===== src/rtl/reaction_timer_multi_pkg.sv =====
// reaction_timer_multi_pkg: shared state/result encodings, LFSR constants and BCD helpers
package reaction_timer_multi_pkg;
  typedef enum logic [1:0] {IDLE = 2'd0, WAIT = 2'd1, REACT = 2'd2, DONE = 2'd3} state_t;
  typedef enum logic [1:0] {RES_PENDING = 2'd0, RES_OK = 2'd1, RES_EARLY = 2'd2, RES_LATE = 2'd3} result_t;
  localparam logic [15:0] LFSR_SEED = 16'hACE1;
  // taps 16,14,13,11 of a right-shifting Fibonacci register sit at bits 0,2,3,5
  localparam logic [15:0] LFSR_TAPS = 16'h002D;
  localparam logic [15:0] BCD_MAX = 16'h9999;
  function automatic logic [15:0] lfsr_next(input logic [15:0] v);
    return {^(v & LFSR_TAPS), v[15:1]};
  endfunction
  function automatic logic [15:0] to_bcd(input int v);
    return {4'(v / 1000 % 10), 4'(v / 100 % 10), 4'(v / 10 % 10), 4'(v % 10)};
  endfunction
  function automatic logic [15:0] bcd_inc(input logic [15:0] v);
    logic [15:0] r;
    logic c;
    r = v;
    c = 1'b1;
    for (int d = 0; d < 4; d++)
      if (c) begin
        if (r[4*d +: 4] == 4'd9) r[4*d +: 4] = 4'd0;
        else begin
          r[4*d +: 4] = r[4*d +: 4] + 4'd1;
          c = 1'b0;
        end
      end
    return r;
  endfunction
endpackage


===== src/rtl/reaction_timer_multi_if.sv =====
// reaction_timer_multi_if: player/display bus; master drives i_start/i_stop, slave (the timer) drives all o_* results
interface reaction_timer_multi_if #(parameter int N_PLAYERS = 2);
  logic                   i_start;
  logic [N_PLAYERS-1:0]   i_stop;
  logic                   o_stimulus;
  logic [1:0]             o_state;
  logic [16*N_PLAYERS-1:0] o_time;
  logic [2*N_PLAYERS-1:0] o_result;
  logic [1:0]             o_winner;
  logic                   o_winner_valid;
  logic [15:0]            o_best_time;
  logic [15:0]            o_live_time;
  modport master (output i_start, i_stop,
                  input o_stimulus, o_state, o_time, o_result, o_winner, o_winner_valid, o_best_time, o_live_time);
  modport slave (input i_start, i_stop,
                 output o_stimulus, o_state, o_time, o_result, o_winner, o_winner_valid, o_best_time, o_live_time);
endinterface


===== src/rtl/reaction_timer_multi_bcd_ms_counter.sv =====
// reaction_timer_multi_bcd_ms_counter: ms prescaler plus 4-digit BCD up-counter
// ports: i_clk, i_reset_n (async low), i_clr (zero prescaler and count), i_en (count ms ticks), o_tick (last clock of each ms), o_live (BCD ms)
module reaction_timer_multi_bcd_ms_counter
  import reaction_timer_multi_pkg::*;
#(
  parameter int DVSR = 100000
) (
  input  logic        i_clk,
  input  logic        i_reset_n,
  input  logic        i_clr,
  input  logic        i_en,
  output logic        o_tick,
  output logic [15:0] o_live
);
  localparam int PW = DVSR > 1 ? $clog2(DVSR) : 1;
  logic [PW-1:0] pre_q, pre_d;
  logic [15:0] live_q, live_d;
  assign o_tick = pre_q == PW'(DVSR - 1);
  assign o_live = live_q;
  always_comb begin
    pre_d = (i_clr || o_tick) ? '0 : pre_q + 1'b1;
    live_d = i_clr ? '0 : (i_en && o_tick) ? bcd_inc(live_q) : live_q;
  end
  always_ff @(posedge i_clk or negedge i_reset_n)
    if (!i_reset_n) begin
      pre_q <= '0;
      live_q <= '0;
    end else begin
      pre_q <= pre_d;
      live_q <= live_d;
    end
endmodule


===== src/rtl/reaction_timer_multi.sv =====
// reaction_timer_multi: multi-player reaction timer with random delay, timeout, winner and best-time record
// ports: i_clk, i_reset_n (async low), bus (slave: i_start/i_stop in; stimulus, state, per-player times/results, winner, best and live time out)
module reaction_timer_multi
  import reaction_timer_multi_pkg::*;
#(
  parameter int DVSR             = 100000,
  parameter int N_PLAYERS        = 2,
  parameter int MIN_DELAY_MS     = 2000,
  parameter int DELAY_RANGE_LOG2 = 13,
  parameter int TIMEOUT_MS       = 1000
) (
  input logic i_clk,
  input logic i_reset_n,
  reaction_timer_multi_if.slave bus
);
  localparam int DW = $clog2(MIN_DELAY_MS + (1 << DELAY_RANGE_LOG2)) + 1;
  localparam logic [15:0] MASK = 16'((1 << DELAY_RANGE_LOG2) - 1);
  localparam logic [15:0] TIMEOUT_BCD = to_bcd(TIMEOUT_MS);
  state_t state_q, state_d;
  logic [15:0] lfsr_q, lfsr_d;
  logic [DW-1:0] delay_q, delay_d;
  result_t res_q [N_PLAYERS];
  result_t res_d [N_PLAYERS];
  logic [15:0] time_q [N_PLAYERS];
  logic [15:0] time_d [N_PLAYERS];
  logic [1:0] winner_q, winner_d;
  logic valid_q, valid_d;
  logic [15:0] best_q, best_d;
  logic stim_q, stim_d;
  logic fin_q, fin_d;
  logic clr, tick, all_early, any_pend, win_found;
  logic [1:0] win_idx;
  logic [15:0] win_time, live;
  reaction_timer_multi_bcd_ms_counter #(.DVSR(DVSR)) u_cnt (
    .i_clk(i_clk),
    .i_reset_n(i_reset_n),
    .i_clr(clr),
    .i_en(state_q == REACT),
    .o_tick(tick),
    .o_live(live)
  );
  // fastest ok player from the frozen results; strict compare keeps the lowest index on ties
  always_comb begin
    win_found = 1'b0;
    win_idx = 2'd0;
    win_time = BCD_MAX;
    for (int p = 0; p < N_PLAYERS; p++)
      if (res_q[p] == RES_OK && (!win_found || time_q[p] < win_time)) begin
        win_found = 1'b1;
        win_idx = 2'(p);
        win_time = time_q[p];
      end
  end
  always_comb begin
    state_d = state_q;
    lfsr_d = lfsr_next(lfsr_q);
    delay_d = delay_q;
    res_d = res_q;
    time_d = time_q;
    winner_d = winner_q;
    valid_d = valid_q;
    best_d = best_q;
    clr = 1'b0;
    all_early = 1'b1;
    any_pend = 1'b0;
    // fin_q marks the first DONE cycle, so the winner sees the registered final results
    if (fin_q) begin
      winner_d = win_idx;
      valid_d = win_found;
      if (win_found && win_time < best_q) best_d = win_time;
    end
    case (state_q)
      WAIT: begin
        if (tick && delay_q != '0) delay_d = delay_q - 1'b1;
        for (int p = 0; p < N_PLAYERS; p++) begin
          if (bus.i_stop[p] && res_q[p] == RES_PENDING) begin
            res_d[p] = RES_EARLY;
            time_d[p] = BCD_MAX;
          end
          all_early = all_early & (res_d[p] == RES_EARLY);
        end
        if (all_early) state_d = DONE;
        else if (tick && delay_q == '0) begin
          state_d = REACT;
          clr = 1'b1;
        end
      end
      REACT: begin
        // a stop beats the timeout when both land in the same cycle
        for (int p = 0; p < N_PLAYERS; p++) begin
          if (res_q[p] == RES_PENDING) begin
            if (bus.i_stop[p]) begin
              res_d[p] = RES_OK;
              time_d[p] = live;
            end else if (live == TIMEOUT_BCD) begin
              res_d[p] = RES_LATE;
              time_d[p] = TIMEOUT_BCD;
            end
          end
          any_pend = any_pend | (res_d[p] == RES_PENDING);
        end
        if (!any_pend) state_d = DONE;
      end
      default: if (bus.i_start) begin
        delay_d = DW'(MIN_DELAY_MS) + DW'(lfsr_q & MASK);
        clr = 1'b1;
        for (int p = 0; p < N_PLAYERS; p++) begin
          res_d[p] = RES_PENDING;
          time_d[p] = '0;
        end
        valid_d = 1'b0;
        state_d = WAIT;
      end
    endcase
    stim_d = state_d == REACT;
    fin_d = state_q != DONE && state_d == DONE;
  end
  always_ff @(posedge i_clk or negedge i_reset_n)
    if (!i_reset_n) begin
      state_q <= IDLE;
      lfsr_q <= LFSR_SEED;
      delay_q <= '0;
      for (int p = 0; p < N_PLAYERS; p++) begin
        res_q[p] <= RES_PENDING;
        time_q[p] <= '0;
      end
      winner_q <= 2'd0;
      valid_q <= 1'b0;
      best_q <= BCD_MAX;
      stim_q <= 1'b0;
      fin_q <= 1'b0;
    end else begin
      state_q <= state_d;
      lfsr_q <= lfsr_d;
      delay_q <= delay_d;
      res_q <= res_d;
      time_q <= time_d;
      winner_q <= winner_d;
      valid_q <= valid_d;
      best_q <= best_d;
      stim_q <= stim_d;
      fin_q <= fin_d;
    end
  for (genvar g = 0; g < N_PLAYERS; g++) begin : g_out
    assign bus.o_time[16*g +: 16] = time_q[g];
    assign bus.o_result[2*g +: 2] = res_q[g];
  end
  assign bus.o_stimulus = stim_q;
  assign bus.o_state = state_q;
  assign bus.o_winner = winner_q;
  assign bus.o_winner_valid = valid_q;
  assign bus.o_best_time = best_q;
  assign bus.o_live_time = live;
endmodule


===== src/flat_wrapper.sv =====
// flat-port wrapper written by rule: the top's interface ports become plain ports
module reaction_timer_multi_flat import reaction_timer_multi_pkg::*;
#(
  parameter int DVSR             = 100000,
  parameter int N_PLAYERS        = 2,
  parameter int MIN_DELAY_MS     = 2000,
  parameter int DELAY_RANGE_LOG2 = 13,
  parameter int TIMEOUT_MS       = 1000
)
  (i_clk, i_reset_n, bus_i_start, bus_i_stop, bus_o_stimulus, bus_o_state, bus_o_time, bus_o_result, bus_o_winner, bus_o_winner_valid, bus_o_best_time, bus_o_live_time);
  reaction_timer_multi_if #(.N_PLAYERS(N_PLAYERS)) bus_i ();
  input logic i_clk;
  input logic i_reset_n;
  input wire logic [$bits(bus_i.i_start)-1:0] bus_i_start;
  input wire logic [$bits(bus_i.i_stop)-1:0] bus_i_stop;
  output wire logic [$bits(bus_i.o_stimulus)-1:0] bus_o_stimulus;
  output wire logic [$bits(bus_i.o_state)-1:0] bus_o_state;
  output wire logic [$bits(bus_i.o_time)-1:0] bus_o_time;
  output wire logic [$bits(bus_i.o_result)-1:0] bus_o_result;
  output wire logic [$bits(bus_i.o_winner)-1:0] bus_o_winner;
  output wire logic [$bits(bus_i.o_winner_valid)-1:0] bus_o_winner_valid;
  output wire logic [$bits(bus_i.o_best_time)-1:0] bus_o_best_time;
  output wire logic [$bits(bus_i.o_live_time)-1:0] bus_o_live_time;
  assign bus_i.i_start = bus_i_start;
  assign bus_i.i_stop = bus_i_stop;
  assign bus_o_stimulus = bus_i.o_stimulus;
  assign bus_o_state = bus_i.o_state;
  assign bus_o_time = bus_i.o_time;
  assign bus_o_result = bus_i.o_result;
  assign bus_o_winner = bus_i.o_winner;
  assign bus_o_winner_valid = bus_i.o_winner_valid;
  assign bus_o_best_time = bus_i.o_best_time;
  assign bus_o_live_time = bus_i.o_live_time;
  reaction_timer_multi #(.DVSR(DVSR), .N_PLAYERS(N_PLAYERS), .MIN_DELAY_MS(MIN_DELAY_MS), .DELAY_RANGE_LOG2(DELAY_RANGE_LOG2), .TIMEOUT_MS(TIMEOUT_MS)) u_core (.i_clk(i_clk), .i_reset_n(i_reset_n), .bus(bus_i));
endmodule

===== config.mk =====
export PLATFORM = ihp-sg13g2
export DESIGN_NAME = reaction_timer_multi_flat
export DESIGN_NICKNAME = d
export VERILOG_FILES = /design/src/rtl/reaction_timer_multi_pkg.sv /design/src/rtl/reaction_timer_multi_if.sv /design/src/rtl/reaction_timer_multi_bcd_ms_counter.sv /design/src/rtl/reaction_timer_multi.sv /design/src/flat_wrapper.sv
export SDC_FILE = /design/constraint.sdc
export NUM_CORES = 1
export LEC_CHECK = 0
export ABC_AREA = 1
export BUFFER_PORTS_ARGS = -buffer_cell sg13g2_buf_4
export CAP_MARGIN = 10
export CORE_UTILIZATION = 59
export DETAILED_ROUTE_END_ITERATION = 10
export PLACE_DENSITY = 0.8
export SLEW_MARGIN = 20
export SYNTH_ARGS = -nofsm -noshare
export SYNTH_HDL_FRONTEND = slang
export SYNTH_SLANG_ARGS = --single-unit

===== constraint.sdc =====
create_clock -name i_clk -period 2.84 [get_ports i_clk]
set_input_delay 0.568 -clock i_clk [delete_from_list [all_inputs] [get_ports i_clk]]
set_output_delay 0.568 -clock i_clk [all_outputs]
set_load 0.005 [all_outputs]

Yosys cells after proc, flatten, opt, wreduce, memory -nomap -nowiden
Index checks and enable logic that the tools add are counted.
{"block": "totals", "ff_bits": 123, "latchBits": 0, "ram_bits": 0, "rom_bits": 0, "inputBits": 5, "output_inout_bits": 74, "elab_cells": 141, "memories": 0}
{"block": "op_classes", "add_sub_neg": 7, "multipliers": 0, "div": 0, "magnitude_cmp": 2, "eq_ne": 22, "n_shift": 0, "n_mux": 58, "bitwise": 3, "n_reduce_logical": 32}
{"cell": "$mux 16", "count": 11}
{"cell": "$pmux 32 s2", "count": 1}
{"cell": "$lt 16x16->1", "count": 2}
{"cell": "$mux 2", "count": 16}
{"cell": "$mux 32", "count": 1}
{"cell": "$mux 4", "count": 8}
{"cell": "$mux 15", "count": 2}
{"cell": "$pmux 15 s2", "count": 1}
{"cell": "$add 17x1->17 const B", "count": 1}
{"cell": "$eq 17x17->1 const B", "count": 1}
{"cell": "$mux 17", "count": 1}
{"cell": "$add 4x1->4 const B", "count": 4}
{"cell": "$eq 16x13->1 const B", "count": 1}
{"cell": "$eq 4x4->1 const B", "count": 4}
{"cell": "$reduce_xor 16->1", "count": 1}
{"cell": "$logic_not 15->1", "count": 1}
{"cell": "$reduce_bool 15->1", "count": 1}
{"cell": "$sub 15x1->15 const B", "count": 1}
{"cell": "$add 11x13->14 const A", "count": 1}
{"cell": "$mux 1", "count": 14}
{"cell": "$eq 2x2->1 const B", "count": 5}
{"cell": "$ne 2x1->1 const B", "count": 5}
{"cell": "$reduce_bool 2->1", "count": 5}
{"cell": "$logic_and 1x1->1", "count": 8}
{"cell": "17 further kinds", "count": 28}

Logic depth before layout (Yosys ltp)
Gate-level depths: netlist of the first run.
{"block": "depth", "depth_word": 11, "depth_mapped": 37, "mapped_depth_nobuf": 35}

By module
From an unflattened synthesis of the first run, not the netlist that was laid out.
{"block": "hier_totals", "hier_cells": 862, "area_unflattened_um2": 12308.4}
{"module": "reaction_timer_multi", "n_inst": 1, "cells_per_inst": 676, "area_per_inst_um2": 9392.6, "seq_area_each_um2": 4360.0}
{"module": "reaction_timer_multi_bcd_ms_counter", "n_inst": 1, "cells_per_inst": 186, "area_per_inst_um2": 2915.7, "seq_area_each_um2": 1616.6}

Worst setup path after synthesis of the first run
Ideal clock, no wire load.
{"block": "synth_path", "kind": "register to register", "start": "register u_core.res_q (netlist bit u_core.bus.o_result[0])", "end": "register u_core.best_q[10] (netlist: u_core.bus.o_best_time[10])", "setup_time_ps": 119, "t_arrival_ps": 2263, "required_ps": 2721, "setup_slack_ps": 458, "path_stages_with_launch": 29, "path_buffers": 5, "period_less_slack_ps": 2382, "cell_sequence": "dfrbpq_1 buf_8 inv_4 nor2_2 inv_2 buf_4 nor2_2 inv_1 nor2_1 o21ai_1 a221oi_1 nand2_1 nand2_1 nand2_1 nand2_2 nand2_2 buf_8 buf_8 o21ai_1 nor2b_1 nor4_2 nor2b_1 nand2_1 nand2_1 nand2_2 nand2_2 buf_4 nand2_1 nand2_1"}
{"block": "synth_via", "elab_chain_len": 9, "elab_cells_between_ends": 12, "cone_classes": "order compare (2); eq/ne (1); mux (4); reduce/logical (5)"}
{"element": "start, declared", "line": "reaction_timer_multi.sv:22", "source": "result_t res_q [N_PLAYERS];"}
{"element": "start signal, assigned", "line": "reaction_timer_multi.sv:136", "source": "res_q <= res_d;"}
{"element": "$eq 2x1->1 (*)", "line": "reaction_timer_multi.sv:48", "source": "if (res_q[p] == RES_OK && (!win_found || time_q[p] < win_time)) begin"}
{"element": "$mux 16 or $mux 1 (tied branches)", "line": "reaction_timer_multi.sv:48"}
{"element": "$lt 16x16->1 or $logic_not 1->1 (tied branches)", "line": "reaction_timer_multi.sv:48"}
{"element": "$logic_or 1x1->1", "line": "reaction_timer_multi.sv:48"}
{"element": "$logic_and 1x1->1", "line": "reaction_timer_multi.sv:48"}
{"element": "$mux 16", "line": "reaction_timer_multi.sv:48"}
{"element": "$lt 16x16->1", "line": "reaction_timer_multi.sv:70", "source": "if (win_found && win_time < best_q) best_d = win_time;"}
{"element": "$logic_and 1x1->1", "line": "reaction_timer_multi.sv:70"}
{"element": "$reduce_and 2->1 (no line)"}
{"element": "end signal, assigned", "line": "reaction_timer_multi.sv:140", "source": "best_q <= best_d;"}
{"element": "end, declared", "line": "reaction_timer_multi.sv:28", "source": "logic [15:0] best_q, best_d;"}
Mark *: on every way between the ends. The rest lies on a longest branch, timed or not.
A chain may end at the register's enable or synchronous reset.

Final worst setup path of the first run
{"block": "layout_path", "start": "register u_core.delay_q[0]", "end": "register u_core.u_cnt.live_q[15] (netlist: u_core.u_cnt.o_live[15])"}
{"block": "layout_via", "elab_chain_len": 7, "elab_cells_between_ends": 9, "cone_classes": "mux (4); reduce/logical (5)"}
{"element": "start, declared", "line": "reaction_timer_multi.sv:21", "source": "logic [DW-1:0] delay_q, delay_d;"}
{"element": "start signal, assigned", "line": "reaction_timer_multi.sv:135", "source": "delay_q <= delay_d;"}
{"element": "$logic_not 15->1 (*)", "line": "reaction_timer_multi.sv:83", "source": "else if (tick && delay_q == '0) begin"}
{"element": "$logic_and 1x1->1 (*)", "line": "reaction_timer_multi.sv:83"}
{"element": "$mux 1 (*)", "line": "reaction_timer_multi.sv:83"}
{"element": "$mux 1 (*)", "line": "reaction_timer_multi.sv:82", "source": "if (all_early) state_d = DONE;"}
{"element": "$pmux 1 s2 (*)", "line": "reaction_timer_multi.sv:72", "source": "case (state_q)"}
{"element": "$reduce_bool 2->1 (no line)"}
{"element": "$reduce_and 2->1 (no line)"}
{"element": "end signal, assigned", "line": "reaction_timer_multi_bcd_ms_counter.sv:30", "source": "live_q <= live_d;"}
{"element": "end, declared", "line": "reaction_timer_multi_bcd_ms_counter.sv:17", "source": "logic [15:0] live_q, live_d;"}
Marks and branches as above.

==> results by group, run 1 <==
Run status
  – Outcome: finished with violations
  – Failing checks: max-fanout violations

Route
  – DRC viols: 0
  – DRT antenna net count: 0
  – Vias per cell: 6.31
  – Routed length per instance: 25.3 um
  – DR vias: 6793
  – Routed WL: 27200 um
  – Drt first pass iters: 5
  – DRT iter0 DRCs: 586

Final layout
  – Share of cells above drive strength 1: 17.7%
  – Most frequent cells in the layout: 147 x nand2_1, 143 x inv_1, 119 x dfrbpq_1
  – Fin nets: 1077
  – Finished Layout Cells: 1076
  – Leading cell type in the layout, fill and taps excluded: nand2_1
  – Ant diodes: 0
  – P&R area growth vs syn: 27.0%
  – Fillers: 831

STA
  – Relative slew slack: 80.8%
  – Fin. Hold Viols: 0
  – Final Critical Period: 2.71 ns
  – Max-fanout violation count: 1
  – Final Max Tran Viols: 0
  – Worst-Margin Slew: 0.481 ns
  – Peak Freq: 0.369 GHz
  – Worst Clk Skew: 0.00928 ns
  – Final period util: 95.4%
  – Endpoints failing setup: 0

GRT
  – Aggregate global-route resource usage: 11.2%
  – Antenna violations before repair: 0
  – GRT overflow: 0
  – Number of global-route vias before repair: 6247
  – First-pass GRT wire length: 41500 um
  – Largest net degree at the start of global routing: 17

Setup path
  – R2R setup slack: 0.13 ns
  – Kind of critical path: reg -> reg
  – Cell mode on critical path: nor2_2
  – R2r startpoint: u_core.delay_q[0]$_DFFE_PN0P_
  – Slowest stage delay, CP: 0.19 ns
  – Reg2Reg Depth: 32
  – FF-to-FF End: u_core.u_cnt.o_live[15]$_DFFE_PN0P_
  – Startpoint Class: flip-flop
  – CP required: 3.08 ns
  – Slowest-stage cell, CP: dfrbpq_2
  – Worst-path maximum fanout: 4
  – CP Data Arrival Time: 2.95 ns
  – Worst setup endpoint: u_core.u_cnt.o_live[15]$_DFFE_PN0P_
  – Setup crit end kind: flip-flop
  – CP startpoint: u_core.delay_q[0]$_DFFE_PN0P_

Worst hold path
  – Worst hold path class: reg -> reg
  – Worst hold start: u_core.lfsr_q[6]$_DFF_PN1_
  – WHS Path Cells: 0

Clocking
  – H-tree Lvls: 5
  – CTS tree: done
  – Clk slew on worst S/H paths: 0.02 ns
  – Post-CTS Hold Buffers: 0
  – Sink Count: 122
  – TritonCTS Buffers: 49
  – CTS max path bufs: 3
  – Root buffer cell: buf_8
  – Clock Latency Late Sink: 0.37 ns

Power and ir drop
  – Worst vdd ir: 12.0 mV
  – Leakage power: 0.409 uW
  – Power per Cell Area: 451 nW/um2
  – Design Power: 6970 uW

Synth
  – Syn avg cell area: 14.1 um2
  – Post-Synthesis Cells: 861
  – Yosys cell types: 34
  – Synth top area share: 49.1%
  – Net Count, Synth: 866
  – Syn Std Cell Area: 12200 um2
  – YS warnings: 1
  – Synth area leader: dfrbpq_1
  – Seq cells post-synth: 122
  – Top cells by area, synth: dfrbpq_1 49%, nand2_1 9.0%, o21ai_1 6.8%, inv_1 6.1%, nor2_1 5.4%
  – Sequential element share of the synthesized area: 49.1%

Placed design
  – Port Buf Inserts: 77
  – Routability cong.: 0.485
  – Dpl hpwl: 19500 um
  – Placed Instances: 975

Job
  – Max-cap violations: 0

Die
  – Die Wd: 179 um
  – I/O pins: 79
  – Site row count: 37
  – Initial Utilization: 60.9%
  – Die area: 31900 um2
  – Tap Cells: 0
  – Die Y: 179 um
  – Area of the core: 20000 um2
[layout make-up]
| cell class | instances | area [um2] | area share [%] |
|---|---|---|---|
| timing repair buffer | 189 | 2000 | 13.0 |
| multi-input combinational | 560 | 5080 | 32.8 |
| clock inverter | 6 | 32.7 | 0.211 |
| tie | 1 | 7.26 | 0.0469 |
| clock buffer | 49 | 1500 | 9.73 |
| sequential | 122 | 5980 | 38.7 |
| inverter | 149 | 858 | 5.55 |
[synthesized netlist by cell type (all sizes together)]
cell type	n
xor2	1
tielo	1
dfrbpq	122
and3	1
nor3	33
xnor2	11
nor4	8
o21ai	91
inv	149
a21o	7
nor2	107
nor2b	5
a22oi	14
and2	1
nand2b	5
a21oi	32
buf	29
a221oi	7
nand2	161
or2	1
mux2	9
nand3	38
nand4	24
nand3b	4
[cell families (layout without fill, tap and decap cells)]
family | Yosys count | in the layout | synth area share (%)
buf+inv | 178 | 393 | 9.39
xor+xnor | 12 | 12 | 1.43
flops | 122 | 122 | 49.1
mux | 9 | 9 | 1.34
other cells | 1 | 1 | 0.0596
simple gates | 388 | 388 | 26.7
compound gates | 151 | 151 | 12.0
[where the power goes]
part	internal, uW	switching [uW]
clock	1670	674
sequential	2850	237
combinational	675	862
[per-layer routing]
metal	wire length, um	share of wire (%)	GRT usage, %	vias up
Metal5	2	0.0074	0	-
Metal4	2200	8.1	0.736	2
Metal3	10000	37	14.8	379
Metal2	14900	55	30.9	3093
Metal1	-	-	-	3319
[worst min path at each step]
stage	to
5_1_grt	u_core.lfsr_q[5]$_DFF_PN1_
3_5_place_dp	u_core.lfsr_q[5]$_DFF_PN1_
2_1_floorplan	u_core.lfsr_q[5]$_DFF_PN1_
3_3_place_gp	u_core.lfsr_q[5]$_DFF_PN1_
4_1_cts	u_core.lfsr_q[5]$_DFF_PN1_
6_report	u_core.lfsr_q[5]$_DFF_PN1_
[what timing repair did]
action                     4_1_cts  5_1_grt
cloned                           0        0
setup endpoints to repair        3       32
setup buffers                    2       44
pin swaps                        1       18
gates resized for setup          0       21
[worst max-delay path: cells and delay by family (launching register included)]
kind	cells	cell delay [ns]
compound gates	2	0.13
buf+inv	9	0.41
flops	1	0.19
simple gates	21	1.83
[state kept, by name, indices dropped and copies added, names as in the netlist, 2 cells and up]
signal and cells:
u_core.bus.o_time 32, u_core.u_cnt.pre_q 17, u_core.bus.o_best_time 16, u_core.lfsr_q 16, u_core.u_cnt.o_live 16, u_core.delay_q 15
u_core.bus.o_result 4, u_core.bus.o_state 2
[metrics by stage]
step	util [%]	area, um2	setup slack (ns)	hold WS, ns	TNS [ns]
6_report	77.3	15500	0.131	0.210	0
4_1_cts	75.3	15100	0.0162	0.203	0
2_1_floorplan	-	12200	0.458	0.193	0
3_3_place_gp	67.5	13500	0.197	0.203	0
5_1_grt	77.3	15500	-0.0591	0.208	-0.524
3_5_place_dp	67.5	13500	0.0692	0.201	0
(Power assumes the default switching activity.)
==> run 2, diff against run 1 <==
--- a/config.mk
+++ b/config.mk
@@ -9,7 +9,9 @@
 export BUFFER_PORTS_ARGS = -buffer_cell sg13g2_buf_4
 export CAP_MARGIN = 10
+export CORE_MARGIN = 18
 export CORE_UTILIZATION = 59
 export DETAILED_ROUTE_END_ITERATION = 10
 export PLACE_DENSITY = 0.8
+export SETUP_SLACK_MARGIN = 0.15
 export SLEW_MARGIN = 20
 export SYNTH_ARGS = -nofsm -noshare
==> constraint.sdc (replaced) <==
create_clock -name i_clk -period 2.84 [get_ports i_clk]
set_input_delay 0.284 -clock i_clk [delete_from_list [all_inputs] [get_ports i_clk]]
set_output_delay 0.284 -clock i_clk [all_outputs]
set_load 0.005 [all_outputs]
==> results by group, run 2 (same netlist as run 1, synthesis figures left out) <==
Die
  – Site row count: 37
  – Area of the core: 20000 um2
  – I/O pins: 79
  – Initial Utilization: 60.9%
  – Die area: 32300 um2
  – Tap Cells: 0
  – Die Wd: 180 um
  – Die Y: 180 um

Setup path
  – CP required: 3.08 ns
  – Worst-path maximum fanout: 8
  – CP Data Arrival Time: 2.88 ns
  – Startpoint Class: flip-flop
  – CP startpoint: u_core.bus.o_result[0]$_DFFE_PN0P_
  – Kind of critical path: reg -> reg
  – Slowest stage delay, CP: 0.21 ns
  – Slowest-stage cell, CP: dfrbpq_2
  – Setup crit end kind: flip-flop
  – R2r startpoint: u_core.bus.o_result[0]$_DFFE_PN0P_
  – Cell mode on critical path: nand2_2

STA
  – Final Max Tran Viols: 0
  – Worst-Margin Slew: 0.589 ns
  – Worst Clk Skew: 0.00601 ns
  – Relative slew slack: 76.5%
  – Max-fanout violation count: 1
  – RSZ-0062 raised after global routing: true
  – Fin. Hold Viols: 0
  – Endpoints failing setup: 0
  – Hold WS: 0.119 ns
  – Final period util: 92.8%
  – Sum of negative setup slack: 0 ns
  – Final Critical Period: 2.63 ns
  – Peak Freq: 0.380 GHz

Clocking
  – TritonCTS Buffers: 49
  – H-tree Lvls: 5
  – Clk slew on worst S/H paths: 0.02 ns
  – CTS max path bufs: 3
  – CTS tree: done
  – Clock Latency Late Sink: 0.36 ns
  – Post-CTS Hold Buffers: 0
  – Sink Count: 122
  – Root buffer cell: buf_8

Final layout
  – Share of cells above drive strength 1: 21.5%
  – Post-route cell area: 15600 um2
  – Max reg flops: 32
  – Leading cell type in the layout, fill and taps excluded: inv_1
  – P&R area growth vs syn: 27.9%
  – Most frequent cells in the layout: 142 x inv_1, 121 x nand2_1, 118 x dfrbpq_1
  – Fin nets: 1065
  – Ant diodes: 0
  – Fillers: 809
  – Layout Utilization: 77.8%

Power and ir drop
  – Leakage power: 0.409 uW
  – Worst vdd ir: 8.14 mV
  – Design Power: 7040 uW
  – Power per Cell Area: 452 nW/um2

GRT
  – First-pass GRT wire length: 40100 um
  – Antenna violations before repair: 0
  – Largest net degree at the start of global routing: 17
  – GRT overflow: 0
  – Number of global-route vias before repair: 6254
  – Aggregate global-route resource usage: 10.6%

Worst hold path
  – Worst hold start: bus_i_stop[0]
  – Worst hold path class: in -> reg

Placed design
  – Routability cong.: 0.474
  – Port Buf Inserts: 77
  – Area post-placement: 13500 um2
  – Dpl hpwl: 18800 um

Run status
  – Failing checks: max-fanout violations
  – Outcome: finished with violations

Route
  – DRT antenna net count: 0
  – DRC viols: 0
  – DR vias: 6629
  – Routed WL: 25900 um
  – Vias per cell: 6.23
  – Drt first pass iters: 5
  – DRT iter0 DRCs: 522
  – Routed length per instance: 24.3 um

Job
  – Max-cap violations: 0
run 2: cell types whose count changed in the layout (fill, tap and decap cells not counted), moves of 4 or more:
cell / delta
nand2_2: +26
buf_8: +4
nor2_1: -4
nor2_2: +4
buf_1: -18
nand2_1: -26
run 2: worst paths after layout:
kind,to,slack (ns),cells past startpoint
min reg2reg,u_core.lfsr_q[6]$_DFF_PN1_,0.21,0
min in group asynchronous,u_core.lfsr_q[9]$_DFF_PN0_,0.13,1
max reg2reg,u_core.bus.o_best_time[2]$_DFFE_PN0P_,0.21,30
max,u_core.bus.o_best_time[2]$_DFFE_PN0P_,0.21,30
min,u_core.bus.o_time[2]$_DFFE_PN0P_,0.12,3
max in group asynchronous,u_core.bus.o_time[15]$_DFFE_PN0P_,1.92,4
run 2: power breakdown:
| part | internal (uW) | switching (uW) | total, uW |
|---|---|---|---|
| clock network | 1670 | 664 | 2340 |
| logic | 723 | 870 | 1590 |
| registers | 2850 | 258 | 3110 |
| total | 5250 | 1790 | 7040 |
run 2: final cells by class:
| class | instances | area (um2) | share of cell area, % |
|---|---|---|---|
| flip-flops and latches | 122 | 5980 | 38.4 |
| multi-input cells | 560 | 5190 | 33.4 |
| repair buffers | 177 | 1990 | 12.8 |
| clock buffers | 49 | 1500 | 9.66 |
| inverters | 149 | 860 | 5.52 |
| clock inverters | 6 | 32.7 | 0.210 |
| tie cells | 1 | 7.26 | 0.0466 |
run 2: routing by layer:
layer   global-route usage, %  wire length [um]  vias to the layer above
Metal1                      -                 -                     3295
Metal3                   15.0             10200                      302
Metal4                  0.391              1750                        6
Metal2                   28.6             13900                     3026
Metal5                      0                31                        -
run 2: metrics by stage:
stage | worst slack, ns | instances
finish | 0.206 | 1064
global route | 0.0209 | 1064
CTS | 0.146 | 1031
detailed placement | 0.0502 | 973
global placement | 0.188 | 973
floorplan | 0.458 | 861
run 2: timing repair:
action,CTS,global route
setup endpoints to repair,17,37
pin swaps,2,20
gates resized for setup,3,68
setup buffers,3,33
run 2: critical path: cells and delay by family, from the launching register on:
| family | cells | cell delay (ns) |
|---|---|---|
| simple gates | 23 | 1.66 |
| buf+inv | 5 | 0.44 |
| flops | 1 | 0.21 |
| compound gates | 2 | 0.17 |
==> run 3, diff against run 2 <==
CORE_UTILIZATION = 53   (was 59)
PLACE_DENSITY = 0.76   (was 0.8)
clock period = 2.2 ns   (was 2.84 ns; I/O delays follow)
==> results by group, run 3 (same netlist as run 1, synthesis figures left out) <==
Die
  – Die area: 35200 um2
  – Die Wd: 188 um
  – Initial Utilization: 54.6%
  – Site row count: 39
  – I/O pins: 79
  – Die Y: 188 um
  – Area of the core: 22300 um2
  – Tap Cells: 0

Final layout
  – P&R area growth vs syn: 51.5%
  – Leading cell type in the layout, fill and taps excluded: buf_1
  – Fin nets: 1343
  – Post-route cell area: 18400 um2
  – Share of cells above drive strength 1: 26.7%
  – Most frequent cells in the layout: 316 x buf_1, 136 x inv_1, 118 x dfrbpq_1
  – Layout Utilization: 82.8%
  – Max reg flops: 32
  – Ant diodes: 0

Clocking
  – Root buffer cell: buf_8
  – Post-CTS Hold Buffers: 0
  – CTS tree: done
  – H-tree Lvls: 5
  – Clock Latency Late Sink: 0.37 ns
  – TritonCTS Buffers: 49
  – Clk slew on worst S/H paths: 0.03 ns
  – CTS max path bufs: 3
  – Sink Count: 122

Placed design
  – Port Buf Inserts: 77
  – Dpl hpwl: 18800 um
  – Routability cong.: 0.493
  – Area post-placement: 14400 um2

STA
  – Final Critical Period: 2.94 ns
  – RSZ-0062 raised after global routing: true
  – PnR worst setup slack: -0.745 ns
  – Fin. Hold Viols: 0
  – Peak Freq: 0.340 GHz
  – Relative slew slack: 87.7%
  – Worst Clk Skew: 0.00788 ns
  – Max-fanout violation count: 1
  – Final period util: 134%
  – Hold WS: 0.0489 ns
  – Endpoints failing setup: 66
  – Final Max Tran Viols: 0
  – Worst-Margin Slew: 0.308 ns

Power and ir drop
  – Leakage power: 0.422 uW
  – Power per Cell Area: 533 nW/um2
  – Worst vdd ir: 16.2 mV

Setup path
  – Kind of critical path: reg -> reg
  – Worst-path maximum fanout: 2
  – Setup crit end kind: flip-flop
  – CP Data Arrival Time: 3.18 ns
  – Slowest stage delay, CP: 0.20 ns
  – CP required: 2.44 ns
  – Cell mode on critical path: buf_1
  – Startpoint Class: flip-flop
  – Slowest-stage cell, CP: dfrbpq_2

Run status
  – Failing checks: max-fanout violations, negative setup slack
  – Outcome: finished with violations

Route
  – DRT iter0 DRCs: 737
  – Routed wl Metal4: 4380 um
  – Routed length per instance: 25.5 um
  – Top sig layer: Metal5
  – Routed WL: 34200 um
  – Vias per cell: 6.14
  – DRT antenna net count: 0
  – DRC viols: 0
  – Drt first pass iters: 5
  – Metal2 Wirelength: 17700 um
  – DR vias: 8248
  – DR WL Metal3: 12000 um

GRT
  – GRT overflow: 0
  – Antenna violations before repair: 0
  – Number of global-route vias before repair: 6912
  – Largest net degree at the start of global routing: 17
  – Aggregate global-route resource usage: 11.0%
  – First-pass GRT wire length: 46000 um

Job
  – Max-cap violations: 0

Worst hold path
  – Worst hold path class: in -> reg
run 3: changes by cell type in the layout (fill, tap and decap cells not counted), sizes merged:
cell	before	now
buf	226	505
run 3: what timing repair did:
item	in CTS	in global routing
gates resized for setup	65	131
pin swaps	29	41
cloned	0	0
setup endpoints to repair	47	75
setup buffers	142	58
run 3: per-layer routing:
metal | global-route usage (%) | up-vias
Metal1 | - | 3869
Metal2 | 30.4 | 3745
Metal3 | 14.8 | 622
Metal4 | 0.766 | 12
Metal5 | 0 | -
run 3: stage by stage:
stage	cells	setup TNS [ns]	power, uW	setup slack, ns
floorplan	861	-2.17	5050	-0.151
global placement	1087	-2.96	5940	-0.177
detailed placement	1087	-4.92	5980	-0.288
CTS	1285	-5.12	9250	-0.231
global route	1343	-31.31	10200	-0.861
finish	1343	-22.06	9840	-0.745
run 3: final timing paths:
path	startpoint	end	slack (ns)	depth (start not counted)
min	bus_i_stop[0]	u_core.bus.o_time[1]$_DFFE_PN0P_	0.05	3
max in group asynchronous	i_reset_n	u_core.lfsr_q[8]$_DFF_PN0_	1.34	4
min reg2reg	u_core.lfsr_q[14]$_DFF_PN0_	u_core.lfsr_q[13]$_DFF_PN1_	0.23	1
max reg2reg	u_core.delay_q[1]$_DFFE_PN0P_	u_core.delay_q[2]$_DFFE_PN0P_	-0.74	35
min in group asynchronous	i_reset_n	u_core.bus.o_time[1]$_DFFE_PN0P_	0.06	1
max	u_core.delay_q[1]$_DFFE_PN0P_	u_core.delay_q[2]$_DFFE_PN0P_	-0.74	35
run 3: cell type report:
class / count / area [um2]
multi-input combinational: 560 / 5540
sequential: 122 / 5980
clock inverter: 6 / 32.7
inverter: 149 / 885
fill: 793 / 3840
tie: 1 / 7.26
timing repair buffer: 455 / 4490
clock buffer: 50 / 1510
run 3: power by group:
part / internal [uW] / switching (uW)
clock: 2170 / 898
sequential: 3680 / 349
combinational: 1320 / 1420
total: 7170 / 2670
run 3: worst max-delay path, delay by kind of cell, from the launching register on:
kind / cells / cell delay, ns
AOI/OAI and AO/OA: 2 / 0.17
buffers and inverters: 30 / 2.20
DFF: 1 / 0.20
and+or+nand+nor: 3 / 0.24
